Note: the PDK is modified. The flow below ran on ASAP7 with modified .lib files, in which the cells' delays, pin capacitances and power were randomly rescaled. The results are therefore not those of the original ASAP7. The other PDK files (.lef, .gds, wire RC) are unchanged.

[src/rtl/som_sub_pkg.sv]
// Shared definitions for the pipelined add/subtract block: op encodings,
// flag bit positions and the stage-count helpers used at elaboration time.
package som_sub_pkg;

    typedef enum logic [1:0] {
        OP_ADD = 2'b00,
        OP_SUB = 2'b01,
        OP_ADC = 2'b10,
        OP_SBC = 2'b11
    } op_e;

    // Bit positions inside the registered flag vector.
    localparam int FLAG_C    = 0;
    localparam int FLAG_V    = 1;
    localparam int FLAG_Z    = 2;
    localparam int FLAG_N    = 3;
    localparam int NUM_FLAGS = 4;

    // One pipeline rank per CHUNK-bit slice of the operands.
    function automatic int som_sub_stages(input int n, input int chunk);
        return n / chunk;
    endfunction

    // The operand width must split into whole chunks, at least one of them.
    function automatic bit som_sub_width_ok(input int n, input int chunk);
        return (chunk > 0) && (n >= chunk) && ((n % chunk) == 0);
    endfunction

endpackage

[src/rtl/som_sub_pipe_if.sv]
// Operand/result handshake bundle for som_sub_pipe. The slave modport is the
// arithmetic block; the master modport is the producer/consumer side.
interface som_sub_pipe_if #(
    parameter int N     = 64,
    parameter int TAG_W = 5
);
    import som_sub_pkg::*;

    logic             in_valid;
    logic             in_ready;
    logic [N-1:0]     n1;
    logic [N-1:0]     n2;
    op_e              op;
    logic             cin;
    logic [TAG_W-1:0] tag_in;

    logic             out_valid;
    logic             out_ready;
    logic [N:0]       res;
    logic             flag_c;
    logic             flag_v;
    logic             flag_z;
    logic             flag_n;
    logic [TAG_W-1:0] tag_out;

    modport master (
        output in_valid, n1, n2, op, cin, tag_in, out_ready,
        input  in_ready, out_valid, res, flag_c, flag_v, flag_z, flag_n, tag_out
    );

    modport slave (
        input  in_valid, n1, n2, op, cin, tag_in, out_ready,
        output in_ready, out_valid, res, flag_c, flag_v, flag_z, flag_n, tag_out
    );

endinterface

[src/rtl/addsub_chunk.sv]
// One carry-chained slice of the wide adder: W-bit add with carry in/out.
module addsub_chunk #(
    parameter int W = 16
) (
    input  logic [W-1:0] a,
    input  logic [W-1:0] b,
    input  logic         cin,
    output logic [W-1:0] sum,
    output logic         cout
);

    // Widen by one bit so the carry out falls out of the same addition.
    assign {cout, sum} = {1'b0, a} + {1'b0, b} + {{W{1'b0}}, cin};

endmodule

[src/rtl/som_sub_pipe.sv]
// Pipelined N-bit add/subtract with carry-in ops, C/V/Z/N flags and a
// passthrough tag. Rank k adds chunk k; higher operand chunks ride along
// unadded, finished low chunks are carried forward, and the last rank is the
// registered output. The whole pipe advances together unless the output is
// held by the consumer.
module som_sub_pipe
    import som_sub_pkg::*;
#(
    parameter int N     = 64,
    parameter int CHUNK = 16,
    parameter int TAG_W = 5
) (
    input  logic          clk,
    input  logic          rst_n,
    som_sub_pipe_if.slave bus
);

    localparam int STAGES = som_sub_stages(N, CHUNK);
    localparam int L      = STAGES - 1;

    typedef logic [N-1:0] word_t;

    if (!som_sub_width_ok(N, CHUNK)) begin : g_bad_width
        $error("som_sub_pipe: N must be a positive multiple of CHUNK");
    end

    // Per-rank registers; a_q/b_q hold the full operands so the chunks not
    // yet added and the sign bits stay with their transaction.
    logic [STAGES-1:0] v_q;
    logic [STAGES-1:0] c_q;
    word_t             a_q   [STAGES];
    word_t             b_q   [STAGES];
    word_t             s_q   [STAGES];
    logic [TAG_W-1:0]  tag_q [STAGES];
    logic [NUM_FLAGS-1:0] flags_q;

    // What each rank would capture on an advancing edge.
    logic [STAGES-1:0] src_v;
    logic [STAGES-1:0] src_c;
    word_t             src_a   [STAGES];
    word_t             src_b   [STAGES];
    logic [TAG_W-1:0]  src_tag [STAGES];
    logic [CHUNK-1:0]  csum    [STAGES];
    logic [STAGES-1:0] ccout;
    word_t             nxt_s   [STAGES];

    logic                 advance;
    logic                 accept;
    word_t                eff_b;
    logic                 c0;
    logic [NUM_FLAGS-1:0] flags_d;

    assign advance      = !v_q[L] || bus.out_ready;
    assign bus.in_ready = advance && rst_n;
    assign accept       = bus.in_valid && bus.in_ready;

    // Subtract ops invert n2; ADD/SUB force the carry-in, ADC/SBC take cin.
    always_comb begin
        eff_b = bus.n2;
        c0    = 1'b0;
        case (bus.op)
            OP_ADD: begin eff_b = bus.n2;  c0 = 1'b0;    end
            OP_SUB: begin eff_b = ~bus.n2; c0 = 1'b1;    end
            OP_ADC: begin eff_b = bus.n2;  c0 = bus.cin; end
            OP_SBC: begin eff_b = ~bus.n2; c0 = bus.cin; end
            default: begin eff_b = bus.n2; c0 = 1'b0;    end
        endcase
    end

    for (genvar k = 0; k < STAGES; k++) begin : g_stage
        if (k == 0) begin : g_first
            assign src_v[0]   = accept;
            assign src_c[0]   = c0;
            assign src_a[0]   = bus.n1;
            assign src_b[0]   = eff_b;
            assign src_tag[0] = bus.tag_in;
            assign nxt_s[0]   = word_t'(csum[0]);
        end else begin : g_next
            assign src_v[k]   = v_q[k-1];
            assign src_c[k]   = c_q[k-1];
            assign src_a[k]   = a_q[k-1];
            assign src_b[k]   = b_q[k-1];
            assign src_tag[k] = tag_q[k-1];
            // Low chunks of s_q[k-1] are already final; its upper bits are zero.
            assign nxt_s[k]   = s_q[k-1] | (word_t'(csum[k]) << (k * CHUNK));
        end

        addsub_chunk #(.W(CHUNK)) u_chunk (
            .a    (src_a[k][k*CHUNK +: CHUNK]),
            .b    (src_b[k][k*CHUNK +: CHUNK]),
            .cin  (src_c[k]),
            .sum  (csum[k]),
            .cout (ccout[k])
        );
    end

    // Flags come from the fully assembled sum entering the output rank.
    always_comb begin
        flags_d         = '0;
        flags_d[FLAG_C] = ccout[L];
        flags_d[FLAG_Z] = (nxt_s[L] == '0);
        flags_d[FLAG_N] = nxt_s[L][N-1];
        flags_d[FLAG_V] = (src_a[L][N-1] == src_b[L][N-1]) &&
                          (nxt_s[L][N-1] != src_a[L][N-1]);
    end

    // Shift every rank forward on advance; data only loads behind a valid
    // source so bubbles leave the previous contents untouched.
    always_ff @(posedge clk) begin
        if (!rst_n) begin
            v_q     <= '0;
            c_q     <= '0;
            flags_q <= '0;
            for (int k = 0; k < STAGES; k++) begin
                a_q[k]   <= '0;
                b_q[k]   <= '0;
                s_q[k]   <= '0;
                tag_q[k] <= '0;
            end
        end else if (advance) begin
            for (int k = 0; k < STAGES; k++) begin
                v_q[k] <= src_v[k];
                if (src_v[k]) begin
                    a_q[k]   <= src_a[k];
                    b_q[k]   <= src_b[k];
                    s_q[k]   <= nxt_s[k];
                    c_q[k]   <= ccout[k];
                    tag_q[k] <= src_tag[k];
                end
            end
            if (src_v[L]) begin
                flags_q <= flags_d;
            end
        end
    end

    assign bus.out_valid = v_q[L];
    assign bus.res       = {c_q[L], s_q[L]};
    assign bus.flag_c    = flags_q[FLAG_C];
    assign bus.flag_v    = flags_q[FLAG_V];
    assign bus.flag_z    = flags_q[FLAG_Z];
    assign bus.flag_n    = flags_q[FLAG_N];
    assign bus.tag_out   = tag_q[L];

endmodule

[src/flat_wrapper.sv]
// flat-port wrapper written by rule: the top's interface ports become plain ports
module som_sub_pipe_flat import som_sub_pkg::*;
#(
    parameter int N     = 64,
    parameter int CHUNK = 16,
    parameter int TAG_W = 5
)
  (clk, rst_n, bus_in_valid, bus_n1, bus_n2, bus_op, bus_cin, bus_tag_in, bus_out_ready, bus_in_ready, bus_out_valid, bus_res, bus_flag_c, bus_flag_v, bus_flag_z, bus_flag_n, bus_tag_out);
  som_sub_pipe_if #(.N(N), .TAG_W(TAG_W)) bus_i ();
  input  logic clk;
  input  logic rst_n;
  input wire logic [$bits(bus_i.in_valid)-1:0] bus_in_valid;
  input wire logic [$bits(bus_i.n1)-1:0] bus_n1;
  input wire logic [$bits(bus_i.n2)-1:0] bus_n2;
  input wire logic [$bits(bus_i.op)-1:0] bus_op;
  input wire logic [$bits(bus_i.cin)-1:0] bus_cin;
  input wire logic [$bits(bus_i.tag_in)-1:0] bus_tag_in;
  input wire logic [$bits(bus_i.out_ready)-1:0] bus_out_ready;
  output wire logic [$bits(bus_i.in_ready)-1:0] bus_in_ready;
  output wire logic [$bits(bus_i.out_valid)-1:0] bus_out_valid;
  output wire logic [$bits(bus_i.res)-1:0] bus_res;
  output wire logic [$bits(bus_i.flag_c)-1:0] bus_flag_c;
  output wire logic [$bits(bus_i.flag_v)-1:0] bus_flag_v;
  output wire logic [$bits(bus_i.flag_z)-1:0] bus_flag_z;
  output wire logic [$bits(bus_i.flag_n)-1:0] bus_flag_n;
  output wire logic [$bits(bus_i.tag_out)-1:0] bus_tag_out;
  assign bus_i.in_valid = bus_in_valid;
  assign bus_i.n1 = bus_n1;
  assign bus_i.n2 = bus_n2;
  assign bus_i.op = bus_op;
  assign bus_i.cin = bus_cin;
  assign bus_i.tag_in = bus_tag_in;
  assign bus_i.out_ready = bus_out_ready;
  assign bus_in_ready = bus_i.in_ready;
  assign bus_out_valid = bus_i.out_valid;
  assign bus_res = bus_i.res;
  assign bus_flag_c = bus_i.flag_c;
  assign bus_flag_v = bus_i.flag_v;
  assign bus_flag_z = bus_i.flag_z;
  assign bus_flag_n = bus_i.flag_n;
  assign bus_tag_out = bus_i.tag_out;
  som_sub_pipe #(.N(N), .CHUNK(CHUNK), .TAG_W(TAG_W)) u_core (.clk(clk), .rst_n(rst_n), .bus(bus_i));
endmodule
[config.mk]
export PLATFORM = asap7
export DESIGN_NAME = som_sub_pipe_flat
export DESIGN_NICKNAME = d
export VERILOG_FILES = /design/src/rtl/som_sub_pkg.sv /design/src/rtl/som_sub_pipe_if.sv /design/src/rtl/addsub_chunk.sv /design/src/rtl/som_sub_pipe.sv /design/src/flat_wrapper.sv
export SDC_FILE = /design/constraint.sdc
export NUM_CORES = 1
export LEC_CHECK = 0
export ABC_AREA = 1
export BUFFER_PORTS_ARGS = -buffer_cell BUFx4_ASAP7_75t_R
export CAP_MARGIN = 30
export CELL_PAD_IN_SITES_DETAIL_PLACEMENT = 0
export CELL_PAD_IN_SITES_GLOBAL_PLACEMENT = 1
export CORE_ASPECT_RATIO = 1.4
export CORE_MARGIN = 1
export CORE_UTILIZATION = 48
export CORNER = WC
export CTS_BUF_LIST = BUFx8_ASAP7_75t_R
export DETAILED_ROUTE_END_ITERATION = 12
export MAX_ROUTING_LAYER = M5
export PLACE_DENSITY = 0.81
export SLEW_MARGIN = 20
export SYNTH_ARGS = -nofsm -noshare
export SYNTH_HDL_FRONTEND = slang
export SYNTH_HIERARCHICAL = 1
export SYNTH_MINIMUM_KEEP_SIZE = 0
export SYNTH_SLANG_ARGS = --single-unit
export TNS_END_PERCENT = 20
export WC_NLDM_LIB_FILES = /design/modified/asap7sc7p5t_AO_RVT_SS_nldm_211120.lib /design/modified/asap7sc7p5t_INVBUF_RVT_SS_nldm_220122.lib /design/modified/asap7sc7p5t_OA_RVT_SS_nldm_211120.lib /design/modified/asap7sc7p5t_SIMPLE_RVT_SS_nldm_211120.lib /design/modified/asap7sc7p5t_SEQ_RVT_SS_nldm_220123.lib
[constraint.sdc]
# times in ps, capacitances in fF
create_clock -name clk -period 760 [get_ports clk]
set_input_delay 38 -clock clk [delete_from_list [all_inputs] [get_ports clk]]
set_output_delay 38 -clock clk [all_outputs]
set_load 1 [all_outputs]
[asap7_excerpts/config.mk]
# From asap7/config.mk (excerpt)
# The design's config.mk overrides what is set with ?=.
export DONT_USE_CELLS          = *x1p*_ASAP7* *xp*_ASAP7*
export DONT_USE_CELLS          += SDF* ICG*
export IO_PLACER_H             ?= M4
export IO_PLACER_V             ?= M5
export PLACE_DENSITY ?= 0.60
export MIN_ROUTING_LAYER       ?= M2
export MIN_CLK_ROUTING_LAYER   ?= M4
export MAX_ROUTING_LAYER       ?= M7
[asap7_excerpts/tech.lef]
# From asap7/lef/asap7_tech_1x_201209.lef (excerpt)
LAYER M2
  TYPE ROUTING ;
  DIRECTION HORIZONTAL ;
  WIDTH 0.018 ;
  PITCH 0.045 0.036 ;
END M2
LAYER M3
  TYPE ROUTING ;
  DIRECTION VERTICAL ;
  PITCH 0.036 ;
  WIDTH 0.018 ;
END M3
LAYER M4
  TYPE ROUTING ;
  DIRECTION HORIZONTAL ;
  PITCH 0.048 ;
  WIDTH 0.024 ;
END M4
LAYER M5
  TYPE ROUTING ;
  DIRECTION VERTICAL ;
  PITCH 0.048 ;
  WIDTH 0.024 ;
END M5
LAYER M6
  TYPE ROUTING ;
  DIRECTION HORIZONTAL ;
  PITCH 0.064 ;
  WIDTH 0.032 ;
END M6
LAYER M7
  TYPE ROUTING ;
  DIRECTION VERTICAL ;
  PITCH 0.064 ;
  WIDTH 0.032 ;
  TYPE ROUTING ;
  DIRECTION VERTICAL ;
END M7
# From asap7/lef/asap7sc7p5t_28_R_1x_220121a.lef (excerpt)
SITE asap7sc7p5t
  CLASS CORE ;
  SIZE 0.054 BY 0.270 ;
END asap7sc7p5t
[asap7_excerpts/setRC.tcl]
# From asap7/setRC.tcl (excerpt)
# Resistance in kohm and capacitance in fF, per um of wire. Final timing uses extracted values instead.
set_layer_rc -layer M2 -resistance 4.62311E-02 -capacitance 1.84542E-01
set_layer_rc -layer M3 -resistance 3.63251E-02 -capacitance 1.53955E-01
set_layer_rc -layer M4 -resistance 2.03083E-02 -capacitance 1.89434E-01
set_layer_rc -layer M5 -resistance 1.93005E-02 -capacitance 1.71593E-01
set_layer_rc -layer M6 -resistance 1.18619E-02 -capacitance 1.76146E-01
set_layer_rc -layer M7 -resistance 1.25311E-02 -capacitance 1.47030E-01
set_wire_rc -signal -resistance 3.23151E-02 -capacitance 1.73323E-01
set_wire_rc -clock -resistance 5.13971E-02 -capacitance 1.44549E-01
[asap7_excerpts/modified/cells.lib]
/* modified .lib: these are not the original PDK's values */
/* An excerpt, not the whole library; the values are the modified ones that the flow read. Cells:
   for some kinds of gate, the type with the most total area after synthesis. It also covers part of
   the worst setup path after layout. Some of that path's arcs have their delay table, with only the
   index points near the path's slews and loads. Where several tables fit an arc's edges, the
   slowest sets its delay; tables that set no delay on this path are left out. The other tables are
   samples, cut to their first index points. Units and nominal conditions, the same in each file,
   are given once. Other cells, attributes and tables are omitted. */
/* /design/modified/asap7sc7p5t_AO_RVT_SS_nldm_211120.lib (modified) */
library (asap7sc7p5t_AO_RVT_SS_nldm_211120) {
  delay_model : table_lookup;
  capacitive_load_unit (1,ff);
  leakage_power_unit : "1pW";
  time_unit : "1ps";
  voltage_unit : "1V";
  nom_voltage : 0.63;
  lu_table_template (delay_template_7x7_x1) {
    variable_1 : input_net_transition;
    variable_2 : total_output_net_capacitance;
  }
  power_lut_template (power_template_7x7_x1) {
    variable_1 : input_transition_time;
    variable_2 : total_output_net_capacitance;
  }
  cell (AOI21x1_ASAP7_75t_R) {
    area : 0.11664;
    pin (Y) {
      direction : output;
      function : "(!A1 * !B) + (!A2 * !B)";
      timing () {
        related_pin : "B";
        timing_sense : negative_unate;
        timing_type : combinational;
        when : "(A1 * !A2)";
        cell_fall (delay_template_7x7_x1) {
          index_1 ("40, 80, 160");
          index_2 ("0.36, 0.72, 1.44");
          values ( \
            "15.2032, 17.6324, 21.4589", \
            "20.5844, 23.8565, 29.4156", \
            "28.327, 32.757, 40.4254" \
          );
        }
      }
    }
    pin (A1) {
      direction : input;
      capacitance : 0.947094;
      rise_capacitance : 0.939145;
      fall_capacitance : 0.947094;
    }
    pin (A2) {
      direction : input;
      capacitance : 0.814524;
      rise_capacitance : 0.814524;
      fall_capacitance : 0.812455;
    }
    pin (B) {
      direction : input;
      capacitance : 0.981042;
      rise_capacitance : 0.981042;
      fall_capacitance : 0.979101;
    }
  }
  cell (AOI22x1_ASAP7_75t_R) {
    area : 0.1458;
    leakage_power () {
      value : 2775.58;
    }
    pin (Y) {
      direction : output;
      function : "(!A1 * !B1) + (!A1 * !B2) + (!A2 * !B1) + (!A2 * !B2)";
      internal_power () {
        related_pin : "B2";
        when : "(!A1 * !A2 * B1)";
        rise_power (power_template_7x7_x1) {
          index_1 ("5, 10, 20");
          index_2 ("0.72, 1.44, 2.88");
          values ( \
            "0.373125, 0.375568, 0.377584", \
            "0.367957, 0.371206, 0.375098", \
            "0.36154, 0.365128, 0.369933" \
          );
        }
      }
    }
    pin (A1) {
      direction : input;
      capacitance : 0.908644;
      rise_capacitance : 0.908644;
      fall_capacitance : 0.896602;
    }
    pin (A2) {
      direction : input;
      capacitance : 1.03232;
      rise_capacitance : 1.03232;
      fall_capacitance : 1.03191;
    }
    pin (B1) {
      direction : input;
      capacitance : 0.829038;
      rise_capacitance : 0.829038;
      fall_capacitance : 0.82639;
    }
    pin (B2) {
      direction : input;
      capacitance : 0.955282;
      rise_capacitance : 0.946441;
      fall_capacitance : 0.955282;
    }
  }
}
/* /design/modified/asap7sc7p5t_INVBUF_RVT_SS_nldm_220122.lib (modified) */
library (asap7sc7p5t_INVBUF_RVT_SS_nldm_211120) {
  lu_table_template (delay_template_7x7_x1) {
    variable_1 : input_net_transition;
    variable_2 : total_output_net_capacitance;
  }
  power_lut_template (power_template_7x7_x1) {
    variable_1 : input_transition_time;
    variable_2 : total_output_net_capacitance;
  }
  cell (BUFx2_ASAP7_75t_R) {
    area : 0.0729;
    leakage_power () {
      value : 3319.18;
    }
    pin (Y) {
      direction : output;
      function : "A";
      timing () {
        related_pin : "A";
        timing_sense : positive_unate;
        timing_type : combinational;
        cell_rise (delay_template_7x7_x1) {
          index_1 ("5, 10");
          index_2 ("1.44, 2.88");
          values ( \
            "42.2243, 51.3893", \
            "45.5063, 54.7123" \
          );
        }
      }
    }
    pin (A) {
      direction : input;
      capacitance : 0.34442;
      rise_capacitance : 0.34442;
      fall_capacitance : 0.344335;
    }
  }
  cell (INVx1_ASAP7_75t_R) {
    area : 0.04374;
    leakage_power () {
      value : 784.945;
    }
    pin (Y) {
      direction : output;
      function : "!A";
      timing () {
        related_pin : "A";
        timing_sense : negative_unate;
        timing_type : combinational;
        cell_fall (delay_template_7x7_x1) {
          index_1 ("20, 40");
          index_2 ("1.44, 2.88");
          values ( \
            "18.6443, 26.1994", \
            "25.4162, 34.4781" \
          );
        }
      }
      internal_power () {
        related_pin : "A";
        rise_power (power_template_7x7_x1) {
          index_1 ("5, 10");
          index_2 ("0.72, 1.44");
          values ( \
            "0.107384, 0.109042", \
            "0.104314, 0.106677" \
          );
        }
      }
    }
    pin (A) {
      direction : input;
      capacitance : 0.474588;
      rise_capacitance : 0.474588;
      fall_capacitance : 0.474052;
    }
  }
}
/* /design/modified/asap7sc7p5t_OA_RVT_SS_nldm_211120.lib (modified) */
library (asap7sc7p5t_OA_RVT_SS_nldm_211120) {
  lu_table_template (delay_template_7x7_x1) {
    variable_1 : input_net_transition;
    variable_2 : total_output_net_capacitance;
  }
  cell (OAI21x1_ASAP7_75t_R) {
    area : 0.11664;
    leakage_power () {
      value : 4333.91;
    }
    pin (Y) {
      direction : output;
      function : "(!A1 * !A2) + (!B)";
      timing () {
        related_pin : "A2";
        timing_sense : negative_unate;
        timing_type : combinational;
        cell_fall (delay_template_7x7_x1) {
          index_1 ("40, 80");
          index_2 ("2.88, 5.76, 11.52");
          values ( \
            "36.9363, 52.7666, 83.7464", \
            "47.3128, 65.3443, 97.2129" \
          );
        }
      }
    }
    pin (A1) {
      direction : input;
      capacitance : 0.822592;
      rise_capacitance : 0.822592;
      fall_capacitance : 0.814784;
    }
    pin (A2) {
      direction : input;
      capacitance : 0.699494;
      rise_capacitance : 0.699494;
      fall_capacitance : 0.697999;
    }
    pin (B) {
      direction : input;
      capacitance : 0.934048;
      rise_capacitance : 0.933312;
      fall_capacitance : 0.934048;
    }
  }
}
/* /design/modified/asap7sc7p5t_SIMPLE_RVT_SS_nldm_211120.lib (modified) */
library (asap7sc7p5t_SIMPLE_RVT_SS_nldm_211120) {
  lu_table_template (delay_template_7x7_x1) {
    variable_1 : input_net_transition;
    variable_2 : total_output_net_capacitance;
  }
  cell (AND2x2_ASAP7_75t_R) {
    area : 0.08748;
    leakage_power () {
      value : 5442.89;
    }
    pin (Y) {
      direction : output;
      function : "(A * B)";
      timing () {
        related_pin : "A";
        timing_sense : positive_unate;
        timing_type : combinational;
        cell_rise (delay_template_7x7_x1) {
          index_1 ("10, 20, 40");
          index_2 ("1.44, 2.88");
          values ( \
            "39.8775, 47.486", \
            "43.392, 50.9768", \
            "49.9159, 57.4064" \
          );
        }
      }
    }
    pin (A) {
      direction : input;
      capacitance : 0.420646;
      rise_capacitance : 0.420646;
      fall_capacitance : 0.410925;
    }
    pin (B) {
      direction : input;
      capacitance : 0.460965;
      rise_capacitance : 0.460495;
      fall_capacitance : 0.460965;
    }
  }
  cell (FAx1_ASAP7_75t_R) {
    area : 0.20412;
    leakage_power () {
      value : 3218.96;
    }
    pin (CON) {
      direction : output;
      function : "(!A * !B) + (!A * !CI) + (!B * !CI)";
      timing () {
        related_pin : "CI";
        timing_sense : negative_unate;
        timing_type : combinational;
        when : "(!A * B)";
        cell_rise (delay_template_7x7_x1) {
          index_1 ("40, 80");
          index_2 ("1.44, 2.88");
          values ( \
            "67.9829, 94.9323", \
            "86.0035, 112.666" \
          );
        }
      }
    }
    pin (SN) {
      direction : output;
      function : "(A * B * !CI) + (A * !B * CI) + (!A * B * CI) + (!A * !B * !CI)";
    }
    pin (A) {
      direction : input;
      capacitance : 1.14337;
      rise_capacitance : 1.14337;
      fall_capacitance : 1.14112;
    }
    pin (B) {
      direction : input;
      capacitance : 1.25104;
      rise_capacitance : 1.25035;
      fall_capacitance : 1.25104;
    }
    pin (CI) {
      direction : input;
      capacitance : 0.949348;
      rise_capacitance : 0.94622;
      fall_capacitance : 0.949348;
    }
  }
  cell (NAND2x1_ASAP7_75t_R) {
    area : 0.08748;
    leakage_power () {
      value : 1621.64;
    }
    pin (Y) {
      direction : output;
      function : "(!A) + (!B)";
      timing () {
        related_pin : "A";
        timing_sense : negative_unate;
        timing_type : combinational;
        cell_rise (delay_template_7x7_x1) {
          index_1 ("5, 10, 20");
          index_2 ("0.72, 1.44, 2.88");
          values ( \
            "24.9087, 32.8069, 48.2706", \
            "27.6448, 35.6108, 51.1386", \
            "33.5316, 41.4493, 56.9776" \
          );
        }
      }
    }
    pin (A) {
      direction : input;
      capacitance : 0.73067;
      rise_capacitance : 0.73067;
      fall_capacitance : 0.705012;
    }
    pin (B) {
      direction : input;
      capacitance : 0.730311;
      rise_capacitance : 0.730238;
      fall_capacitance : 0.730311;
    }
  }
  cell (NOR2x1_ASAP7_75t_R) {
    area : 0.08748;
    leakage_power () {
      value : 1907.07;
    }
    pin (Y) {
      direction : output;
      function : "(!A * !B)";
      timing () {
        related_pin : "A";
        timing_sense : negative_unate;
        timing_type : combinational;
        cell_rise (delay_template_7x7_x1) {
          index_1 ("20, 40");
          index_2 ("0.72, 1.44");
          values ( \
            "25.5791, 32.1393", \
            "30.991, 38.7928" \
          );
        }
      }
    }
    pin (A) {
      direction : input;
      capacitance : 0.658143;
      rise_capacitance : 0.639164;
      fall_capacitance : 0.658143;
    }
    pin (B) {
      direction : input;
      capacitance : 0.668958;
      rise_capacitance : 0.668958;
      fall_capacitance : 0.667752;
    }
  }
  cell (OR2x2_ASAP7_75t_R) {
    area : 0.08748;
    leakage_power () {
      value : 3599.73;
    }
    pin (Y) {
      direction : output;
      function : "(A) + (B)";
    }
    pin (A) {
      direction : input;
      capacitance : 0.378427;
      rise_capacitance : 0.371714;
      fall_capacitance : 0.378427;
    }
    pin (B) {
      direction : input;
      capacitance : 0.389457;
      rise_capacitance : 0.389457;
      fall_capacitance : 0.388652;
    }
  }
  cell (OR4x1_ASAP7_75t_R) {
    area : 0.10206;
    pin (Y) {
      direction : output;
      function : "(A) + (B) + (C) + (D)";
      timing () {
        related_pin : "D";
        timing_sense : positive_unate;
        timing_type : combinational;
        cell_fall (delay_template_7x7_x1) {
          index_1 ("40, 80");
          index_2 ("0.72, 1.44");
          values ( \
            "67.2942, 74.0623", \
            "73.1601, 80.0144" \
          );
        }
      }
    }
    pin (A) {
      direction : input;
      capacitance : 0.44319;
      rise_capacitance : 0.44319;
      fall_capacitance : 0.440936;
    }
    pin (B) {
      direction : input;
      capacitance : 0.407904;
      rise_capacitance : 0.402785;
      fall_capacitance : 0.407904;
    }
    pin (C) {
      direction : input;
      capacitance : 0.404682;
      rise_capacitance : 0.398358;
      fall_capacitance : 0.404682;
    }
    pin (D) {
      direction : input;
      capacitance : 0.419957;
      rise_capacitance : 0.412233;
      fall_capacitance : 0.419957;
    }
  }
  cell (XOR2x1_ASAP7_75t_R) {
    area : 0.17496;
    pin (Y) {
      direction : output;
      function : "(A * !B) + (!A * B)";
      timing () {
        related_pin : "A";
        timing_sense : positive_unate;
        timing_type : combinational;
        when : "!B";
        cell_fall (delay_template_7x7_x1) {
          index_1 ("40, 80, 160");
          index_2 ("0.72, 1.44, 2.88, 5.76");
          values ( \
            "63.6273, 68.1329, 75.6112, 88.0637", \
            "75.2872, 80.0218, 87.83, 100.781", \
            "91.0621, 96.0522, 104.452, 117.897" \
          );
        }
      }
    }
    pin (A) {
      direction : input;
      capacitance : 1.08384;
      rise_capacitance : 1.08384;
      fall_capacitance : 1.07128;
    }
    pin (B) {
      direction : input;
      capacitance : 1.08976;
      rise_capacitance : 1.08976;
      fall_capacitance : 1.05403;
    }
  }
  cell (XOR2x2_ASAP7_75t_R) {
    area : 0.16038;
    leakage_power () {
      value : 5858.92;
    }
    pin (Y) {
      direction : output;
      function : "(A * !B) + (!A * B)";
    }
    pin (A) {
      direction : input;
      capacitance : 0.652386;
      rise_capacitance : 0.6033;
      fall_capacitance : 0.652386;
    }
    pin (B) {
      direction : input;
      capacitance : 0.69389;
      rise_capacitance : 0.69389;
      fall_capacitance : 0.687727;
    }
  }
}
/* /design/modified/asap7sc7p5t_SEQ_RVT_SS_nldm_220123.lib (modified) */
library (asap7sc7p5t_SEQ_RVT_SS_nldm_220123) {
  lu_table_template (delay_template_7x7) {
    variable_1 : input_net_transition;
    variable_2 : total_output_net_capacitance;
  }
  power_lut_template (passive_power_template_7x1) {
    variable_1 : input_transition_time;
  }
  cell (DFFHQNx1_ASAP7_75t_R) {
    area : 0.2916;
    leakage_power () {
      value : 5477.94;
    }
    pin (QN) {
      direction : output;
      function : "IQN";
      timing () {
        related_pin : "CLK";
        timing_sense : non_unate;
        timing_type : rising_edge;
        cell_rise (delay_template_7x7) {
          index_1 ("10, 20, 40, 80");
          index_2 ("0.72, 1.44, 2.88");
          values ( \
            "64.3375, 71.2862, 82.6776", \
            "67.6864, 74.6307, 86.0178", \
            "73.8733, 80.8171, 92.2039", \
            "83.2741, 90.2445, 101.634" \
          );
        }
      }
    }
    pin (CLK) {
      direction : input;
      capacitance : 0.330512;
      rise_capacitance : 0.33046;
      fall_capacitance : 0.330512;
      internal_power () {
        when : "(!D * !QN)";
        fall_power (passive_power_template_7x1) {
          index_1 ("5, 10, 20");
          values ( \
            "0.555101, 0.552515, 0.547475" \
          );
        }
      }
    }
    pin (D) {
      direction : input;
      capacitance : 0.388297;
      rise_capacitance : 0.388297;
      fall_capacitance : 0.383806;
    }
    ff (IQN,IQNN) {
      clocked_on : "CLK";
      next_state : "!D";
    }
  }
}
The following results are with the modified .lib, not the original.
After elaboration in Yosys (flattened, before gate mapping)
Memories as Yosys holds them, arrays and structs flattened.
Cells that the tools add are included.
{"block": "op_classes", "muxes": 35, "reduce_logical": 14, "bitwise": 20, "n_addsub": 8, "n_eq_ne": 5}
{"op": "$mux 64", "n": 12}
{"op": "$pmux 64 s2", "n": 1}
{"op": "$add 16x16->17", "n": 4}
{"op": "$add 17x1->17", "n": 4}
{"op": "$logic_not 64->1", "n": 1}
{"op": "$not 64->64", "n": 1}
{"op": "$or 64x32->64", "n": 1}
{"op": "$or 64x48->64", "n": 1}
{"op": "$or 64x64->64", "n": 1}
{"op": "$mux 5", "n": 4}
{"op": "$mux 1", "n": 17}
{"op": "$or 1x1->1", "n": 16}
{"op": "$reduce_and 2->1", "n": 4}
{"op": "$reduce_or 2->1", "n": 3}
{"op": "$eq 2x2->1 const B", "n": 2}
{"op": "$logic_and 1x1->1", "n": 3}
{"op": "$pmux 1 s3", "n": 1}
{"op": "$eq 2x1->1 const B", "n": 1}
{"op": "$logic_not 2->1", "n": 1}
{"op": "$eq 1x1->1", "n": 1}
{"op": "$logic_not 1->1", "n": 1}
{"op": "$logic_or 1x1->1", "n": 1}
{"op": "$ne 1x1->1", "n": 1}
{"block": "word_totals", "ramBits": 788, "output_inout_bits": 76, "regBits": 12, "in_bits": 140, "memories": 4}
{"name": "u_core.a_q", "words": 4, "width": 64, "rd": 3, "rd_ports_with_merged_regs": 0, "write_ports": 4, "line": "som_sub_pipe.sv:31", "text": "word_t a_q [STAGES];"}
{"name": "u_core.b_q", "words": 4, "width": 64, "rd": 3, "rd_ports_with_merged_regs": 0, "write_ports": 4, "line": "som_sub_pipe.sv:32", "text": "word_t b_q [STAGES];"}
{"name": "u_core.s_q", "words": 4, "width": 64, "rd": 4, "rd_ports_with_merged_regs": 0, "write_ports": 4, "line": "som_sub_pipe.sv:33", "text": "word_t s_q [STAGES];"}
{"name": "u_core.tag_q", "words": 4, "width": 5, "rd": 4, "rd_ports_with_merged_regs": 0, "write_ports": 4, "line": "som_sub_pipe.sv:34", "text": "logic [TAG_W-1:0] tag_q [STAGES];"}

Logic depth before layout (Yosys ltp)
{"block": "logic_depth", "word_depth": 9, "ltp_mapped": 16, "depth_no_buf": 16}

Hierarchy
Netlist, hierarchy kept.
{"module": "som_sub_pipe", "area_each_um2": 225.276, "cells_each": 1757, "seq_area_each_um2": 111.683, "n_inst": 1}
{"module": "addsub_chunk at u_core.g_stage[0].u_chunk ...", "area_each_um2": 20.791, "cells_each": 203, "seq_area_each_um2": 0.000, "n_inst": 3}
{"module": "addsub_chunk at u_core.g_stage[3].u_chunk", "area_each_um2": 20.995, "cells_each": 200, "seq_area_each_um2": 0.000, "n_inst": 1}

Least setup slack after synthesis
OpenSTA, ideal clock, no wires.
{"block": "synth_timing", "path_type": "in2reg", "startpoint": "input port bus_op[0]", "endpoint": "memory u_core/s_q[0][14] (netlist name)", "path_slack_ps": 38.1, "t_arrival_ps": 695.1, "path_buffers": 2, "required_ps": 733.2, "cell_stages": 14, "setup_ps": 26.8, "cell_sequence": "BUFx2 BUFx2 XOR2x2 FAx1 INVx1 FAx1 AOI21x1 AOI21x1 OAI21x1 NAND2x1 AOI21x1 NOR2x2 AOI22x1 INVx1"}
{"item": "start: declaration", "line": "flat_wrapper.sv:15", "text": "input wire logic [$bits(bus_i.op)-1:0] bus_op;"}
{"item": "end: declaration", "line": "som_sub_pipe.sv:33"}

Use of the excerpt's cells after synthesis
{"lib_cell": "DFFHQNx1", "n": 383, "total_area_um2": 111.683}
{"lib_cell": "AOI22x1", "n": 414, "total_area_um2": 60.361}
{"lib_cell": "INVx1", "n": 911, "total_area_um2": 39.847}
{"lib_cell": "AOI21x1", "n": 137, "total_area_um2": 15.980}
{"lib_cell": "XOR2x2", "n": 91, "total_area_um2": 14.595}
{"lib_cell": "NAND2x1", "n": 152, "total_area_um2": 13.297}
{"lib_cell": "NOR2x1", "n": 101, "total_area_um2": 8.835}
{"lib_cell": "OAI21x1", "n": 40, "total_area_um2": 4.666}
{"lib_cell": "BUFx2", "n": 61, "total_area_um2": 4.447}
{"lib_cell": "OR2x2", "n": 31, "total_area_um2": 2.712}
{"lib_cell": "XOR2x1", "n": 13, "total_area_um2": 2.274}
{"lib_cell": "FAx1", "n": 8, "total_area_um2": 1.633}
{"lib_cell": "AND2x2", "n": 13, "total_area_um2": 1.137}
{"lib_cell": "OR4x1", "n": 4, "total_area_um2": 0.408}
{"lib_cell": "types not in the excerpt (21)", "n": 207, "total_area_um2": 26.769}
{"lib_cell": "all cells", "n": 2566, "total_area_um2": 308.644}

Cell delays on the worst setup path of the routed design
Loads are pin plus wire capacitance. Wire resistance can move a delay away from a plain table lookup.
{"block": "layout_launch", "path_type": "reg2reg", "launch_clk_at_ps": 223.9}
{"lib_cell": "DFFHQNx1", "pins": "CLK to QN", "edge_in_out": "rise to rise", "wire_delay_in_ps": 0.0, "in_slew_ps": 32.8, "fanout": 1, "load_cap_fF": 0.49, "cell_delay_ps": 69.4, "out_arrival_ps": 293.3}
{"lib_cell": "INVx1", "pins": "A to Y", "edge_in_out": "rise to fall", "wire_delay_in_ps": 0.0, "in_slew_ps": 21.8, "fanout": 2, "load_cap_fF": 2.42, "cell_delay_ps": 24.4, "out_arrival_ps": 317.7}
{"lib_cell": "FAx1", "pins": "B to CON", "edge_in_out": "fall to rise", "wire_delay_in_ps": 0.1, "in_slew_ps": 31.7, "fanout": 3, "load_cap_fF": 2.76, "cell_delay_ps": 93.6, "out_arrival_ps": 411.5}
{"lib_cell": "INVx2", "pins": "A to Y", "edge_in_out": "rise to fall", "wire_delay_in_ps": 0.2, "in_slew_ps": 154.2, "fanout": 2, "load_cap_fF": 2.06, "cell_delay_ps": 37.9, "out_arrival_ps": 449.6}
{"lib_cell": "FAx1", "pins": "CI to CON", "edge_in_out": "fall to rise", "wire_delay_in_ps": 0.1, "in_slew_ps": 44.5, "fanout": 2, "load_cap_fF": 1.74, "cell_delay_ps": 75.5, "out_arrival_ps": 525.3}
{"lib_cell": "AOI21x1", "pins": "B to Y", "edge_in_out": "rise to fall", "wire_delay_in_ps": 0.1, "in_slew_ps": 119.2, "fanout": 1, "load_cap_fF": 0.93, "cell_delay_ps": 30.1, "out_arrival_ps": 555.4}
{"lib_cell": "AOI21x1", "pins": "A2 to Y", "edge_in_out": "fall to rise", "wire_delay_in_ps": 0.1, "in_slew_ps": 33.3, "fanout": 5, "load_cap_fF": 4.51, "cell_delay_ps": 42.3, "out_arrival_ps": 597.8}
{"lib_cell": "OAI21x1", "pins": "A2 to Y", "edge_in_out": "rise to fall", "wire_delay_in_ps": 1.1, "in_slew_ps": 70.9, "fanout": 4, "load_cap_fF": 3.56, "cell_delay_ps": 49.1, "out_arrival_ps": 647.9}
{"lib_cell": "XOR2x1", "pins": "A to Y", "edge_in_out": "fall to fall", "wire_delay_in_ps": 0.2, "in_slew_ps": 60.8, "fanout": 2, "load_cap_fF": 1.78, "cell_delay_ps": 76.0, "out_arrival_ps": 724.1}
{"lib_cell": "OR4x1", "pins": "D to Y", "edge_in_out": "fall to fall", "wire_delay_in_ps": 0.1, "in_slew_ps": 61.9, "fanout": 1, "load_cap_fF": 0.70, "cell_delay_ps": 70.3, "out_arrival_ps": 794.5}
{"lib_cell": "NOR2x1", "pins": "A to Y", "edge_in_out": "fall to rise", "wire_delay_in_ps": 0.0, "in_slew_ps": 23.7, "fanout": 1, "load_cap_fF": 0.46, "cell_delay_ps": 24.1, "out_arrival_ps": 818.7}
{"lib_cell": "AND2x2", "pins": "A to Y", "edge_in_out": "rise to rise", "wire_delay_in_ps": 0.0, "in_slew_ps": 25.6, "fanout": 1, "load_cap_fF": 1.77, "cell_delay_ps": 46.8, "out_arrival_ps": 865.5}
{"lib_cell": "AO31x2", "pins": "A3 to Y", "edge_in_out": "rise to rise", "wire_delay_in_ps": 0.4, "in_slew_ps": 28.1, "fanout": 1, "load_cap_fF": 0.48, "cell_delay_ps": 29.1, "out_arrival_ps": 895.0}
{"block": "layout_capture", "t_arrival_ps": 895.0, "required_ps": 967.9, "path_slack_ps": 72.9}

The following results are with the modified .lib, not the original.
==> results.toml <==
[sta]
rsz0062_at_grt = "false"
fmax_mhz = 1460
finalSetupTns_ps = 0
setup-violations-final = 0
period_share = 0.904
clock_skew_ps = 12.6
finalMaxSlewViolations = 0
slew_headroom = 0.282
worst-slew-pin-transition_ps = 230
hold_violations = 0
timing.final.crit_period_ps = 687
holdWs_ps = 16.4

[finish]
final_layout_size_suffix_gt1_frac = 0.292
fin_nets = 3256
areaGrowthSynthToFinish_pct = 20.4
diodes = 0
layoutNonFillerInstCount = 3359

[synth]
syn_inst = 2566
yosys_warnings = 37
syn_area_um2 = 309
yosys-top-cells-area = "DFFHQNx1 (36%), AOI22x1 (20%), INVx1 (13%)"
synthFlopType = "DFFHQNx1"
ys_seq_elements = 383
seq_area_frac_synth = 0.362
synthDistinctLibCells = 35
yosysTopAreaCell = "DFFHQNx1"
synth.top_cell.area_share = 0.362
async_reset_ff_frac = 0
syn_area_per_cell_um2 = 0.120
synth_most_common_cell = "INVx1"
syn-num-nets = 2714
synth_common_cells = "INVx1 (911), AOI22x1 (414), DFFHQNx1 (383)"

[route]
drt-total-wl_um = 5910
viasPerCell = 6.11
drc = 0
ant_nets = 0
vias = 20500
dr.pass1.iters = 5
first_iter_violations = 254
wl_per_cell_um = 1.76

[hold_path]
min_from = "bus_n2[39]"
hold-path-endpoint = "u_core/b_q[0][39]"
hold_path.class = "primary input to register"
holdPathStages = 6

[critical_path]
cp_max_fo = 5
setup.worst_path.end_class = "register"
cp_slowest_cell = "FAx1"
critPathMaxStageDelay_ps = 94
startpoint_type = "register"
r2r-end = "u_core/flags_q[2]"
path_cells = "INVx1, FAx1, INVx2, FAx1, AOI21x1, AOI21x1, OAI21x1, XOR2x1, OR4x1, NOR2x1, AND2x2, AO31x2"
path_class = "register to register"
r2r-start = "u_core/b_q[0][176]"
r2r_slack_ps = 73
arrival_ps = 895
cp.required_ps = 968
r2r_cells = 12

[floorplanning]
die_h_um = 32.0
design.core.area_um2 = 635
row_count = 110
start_util = 0.486
die_area_um2 = 750
ios = 216
chipWidth_um = 23.4

[cts]
htree_levels = 2
cts_buffer_depth = 3
clk_pin_slew_ps = 33
cts_tree = "done"
insertion_delay_ps = 223
cts_buffers = 54
clock-sinks = 383
cts_root_buf = "BUFx8"
cts_resized = 0

[global_route]
grtUsageTotal = 0.125
grt_max_degree = 47
first_global_vias = 20700
grt_pass1_wl_um = 9610
grt_overflow = 0

[power_and_ir_drop]
peakVddDrop_mv = 1.91
powerDensity_mw_per_mm2 = 3210
p_leak_nw = 6910

[run_status]
status = "complete, no violations"

[place]
place_hpwl_um = 4540
port-buffer-count = 215
gp_congestion = 0.628
dp_cells = 2936

[run]
max_cap_violations = 0
area by class of cell:
cell class	count	area, um2
multi-input combinational	1155	148
timing repair buffer	583	51.6
inverter	931	41.1
clock buffer	70	12.2
fill	3406	264
tap	220	6.42
sequential	383	112
clock inverter	17	0.860
metrics by stage:
stage | setup WS, ps | total power [mW] | instance area, um2 | util
5_1_grt | 35.5 | 1.23 | 372 | 0.585
2_1_floorplan | 38.1 | 0.792 | 309 | -
4_1_cts | 66.6 | 1.20 | 369 | 0.582
3_3_place_gp | 77.4 | 0.824 | 333 | 0.525
6_report | 72.9 | 1.19 | 372 | 0.585
3_5_place_dp | 71.7 | 0.826 | 333 | 0.525
critical path, delay by kind of cell, from the launching register on:
| kind | cells | cell delay, ps |
|---|---|---|
| DFF | 1 | 69 |
| and+or+nand+nor | 3 | 141 |
| buffers and inverters | 2 | 62 |
| xor gates and xnor gates | 1 | 76 |
| AOI/OAI and AO/OA | 4 | 150 |
| adders and majority gates | 2 | 169 |
report_power, final:
group	switching, mW	internal [mW]	total [mW]	leakage, nW
logic	0.106	0.102	0.212	4760
clock network	0.131	0.234	0.366	416
registers	0.00436	0.609	0.615	1740
total	0.242	0.944	1.19	6910
registers in the layout, indices dropped and copies added, names as in the netlist:
register	count
u_core/flags_q	4
u_core/s_q	160
u_core/a_q	96
u_core/v_q	4
u_core/tag_q	20
u_core/b_q	96
u_core/c_q	3
cells in the final DEF, fill, tap and decap left out, types with 24 or more instances in the layout:
cell	synthesis	layout
AOI21x1	137	137
AOI22x1	414	414
BUFx2	61	334
OR2x2	31	31
XOR2x2	91	91
INVx2	20	24
OAI21x1	40	40
BUFx8	0	70
INVx1	911	920
DFFHQNx1	383	383
BUFx6f	5	32
NOR2x2	24	24
BUFx4	2	214
NAND2x1	152	152
NOR2x1	101	101
NAND2x2	64	64
cells by family (layout without fill, tap and decap cells):
logic type / after synthesis / after routing / synth area share
simple gates: 409 / 409 / 0.135
xor+xnor: 113 / 113 / 0.0595
fa+ha+maj: 8 / 8 / 0.00529
buf+inv: 1028 / 1601 / 0.160
compound gates: 625 / 625 / 0.278
flops: 383 / 383 / 0.362
metal layers:
metal / global-route usage / vias up / wire length (um)
M1: - / 8837 / -
M5: 0.0258 / 0 / 220
M7: - / - / 0
M2: 0.187 / 10900 / 2130
M4: 0.0195 / 203 / 271
M3: 0.228 / 585 / 3300
M6: - / 0 / 0
repair_timing:
action                    4_1_cts  5_1_grt
hold endpoints to repair      160       22
hold buffers                  312       22
setup buffers                   0        0
worst max path at each step:
stage                       start                 to  slack, ps
4_1_cts        u_core/b_q[0][176]  u_core/flags_q[2]         67
6_report       u_core/b_q[0][176]  u_core/flags_q[2]         73
3_5_place_dp   u_core/b_q[0][176]  u_core/flags_q[2]         72
2_1_floorplan           bus_op[0]  u_core/s_q[0][14]         38
3_3_place_gp   u_core/b_q[0][176]  u_core/flags_q[2]         77
5_1_grt        u_core/b_q[0][176]  u_core/flags_q[2]         35
No activity file was read; power rests on OpenSTA's default activity.
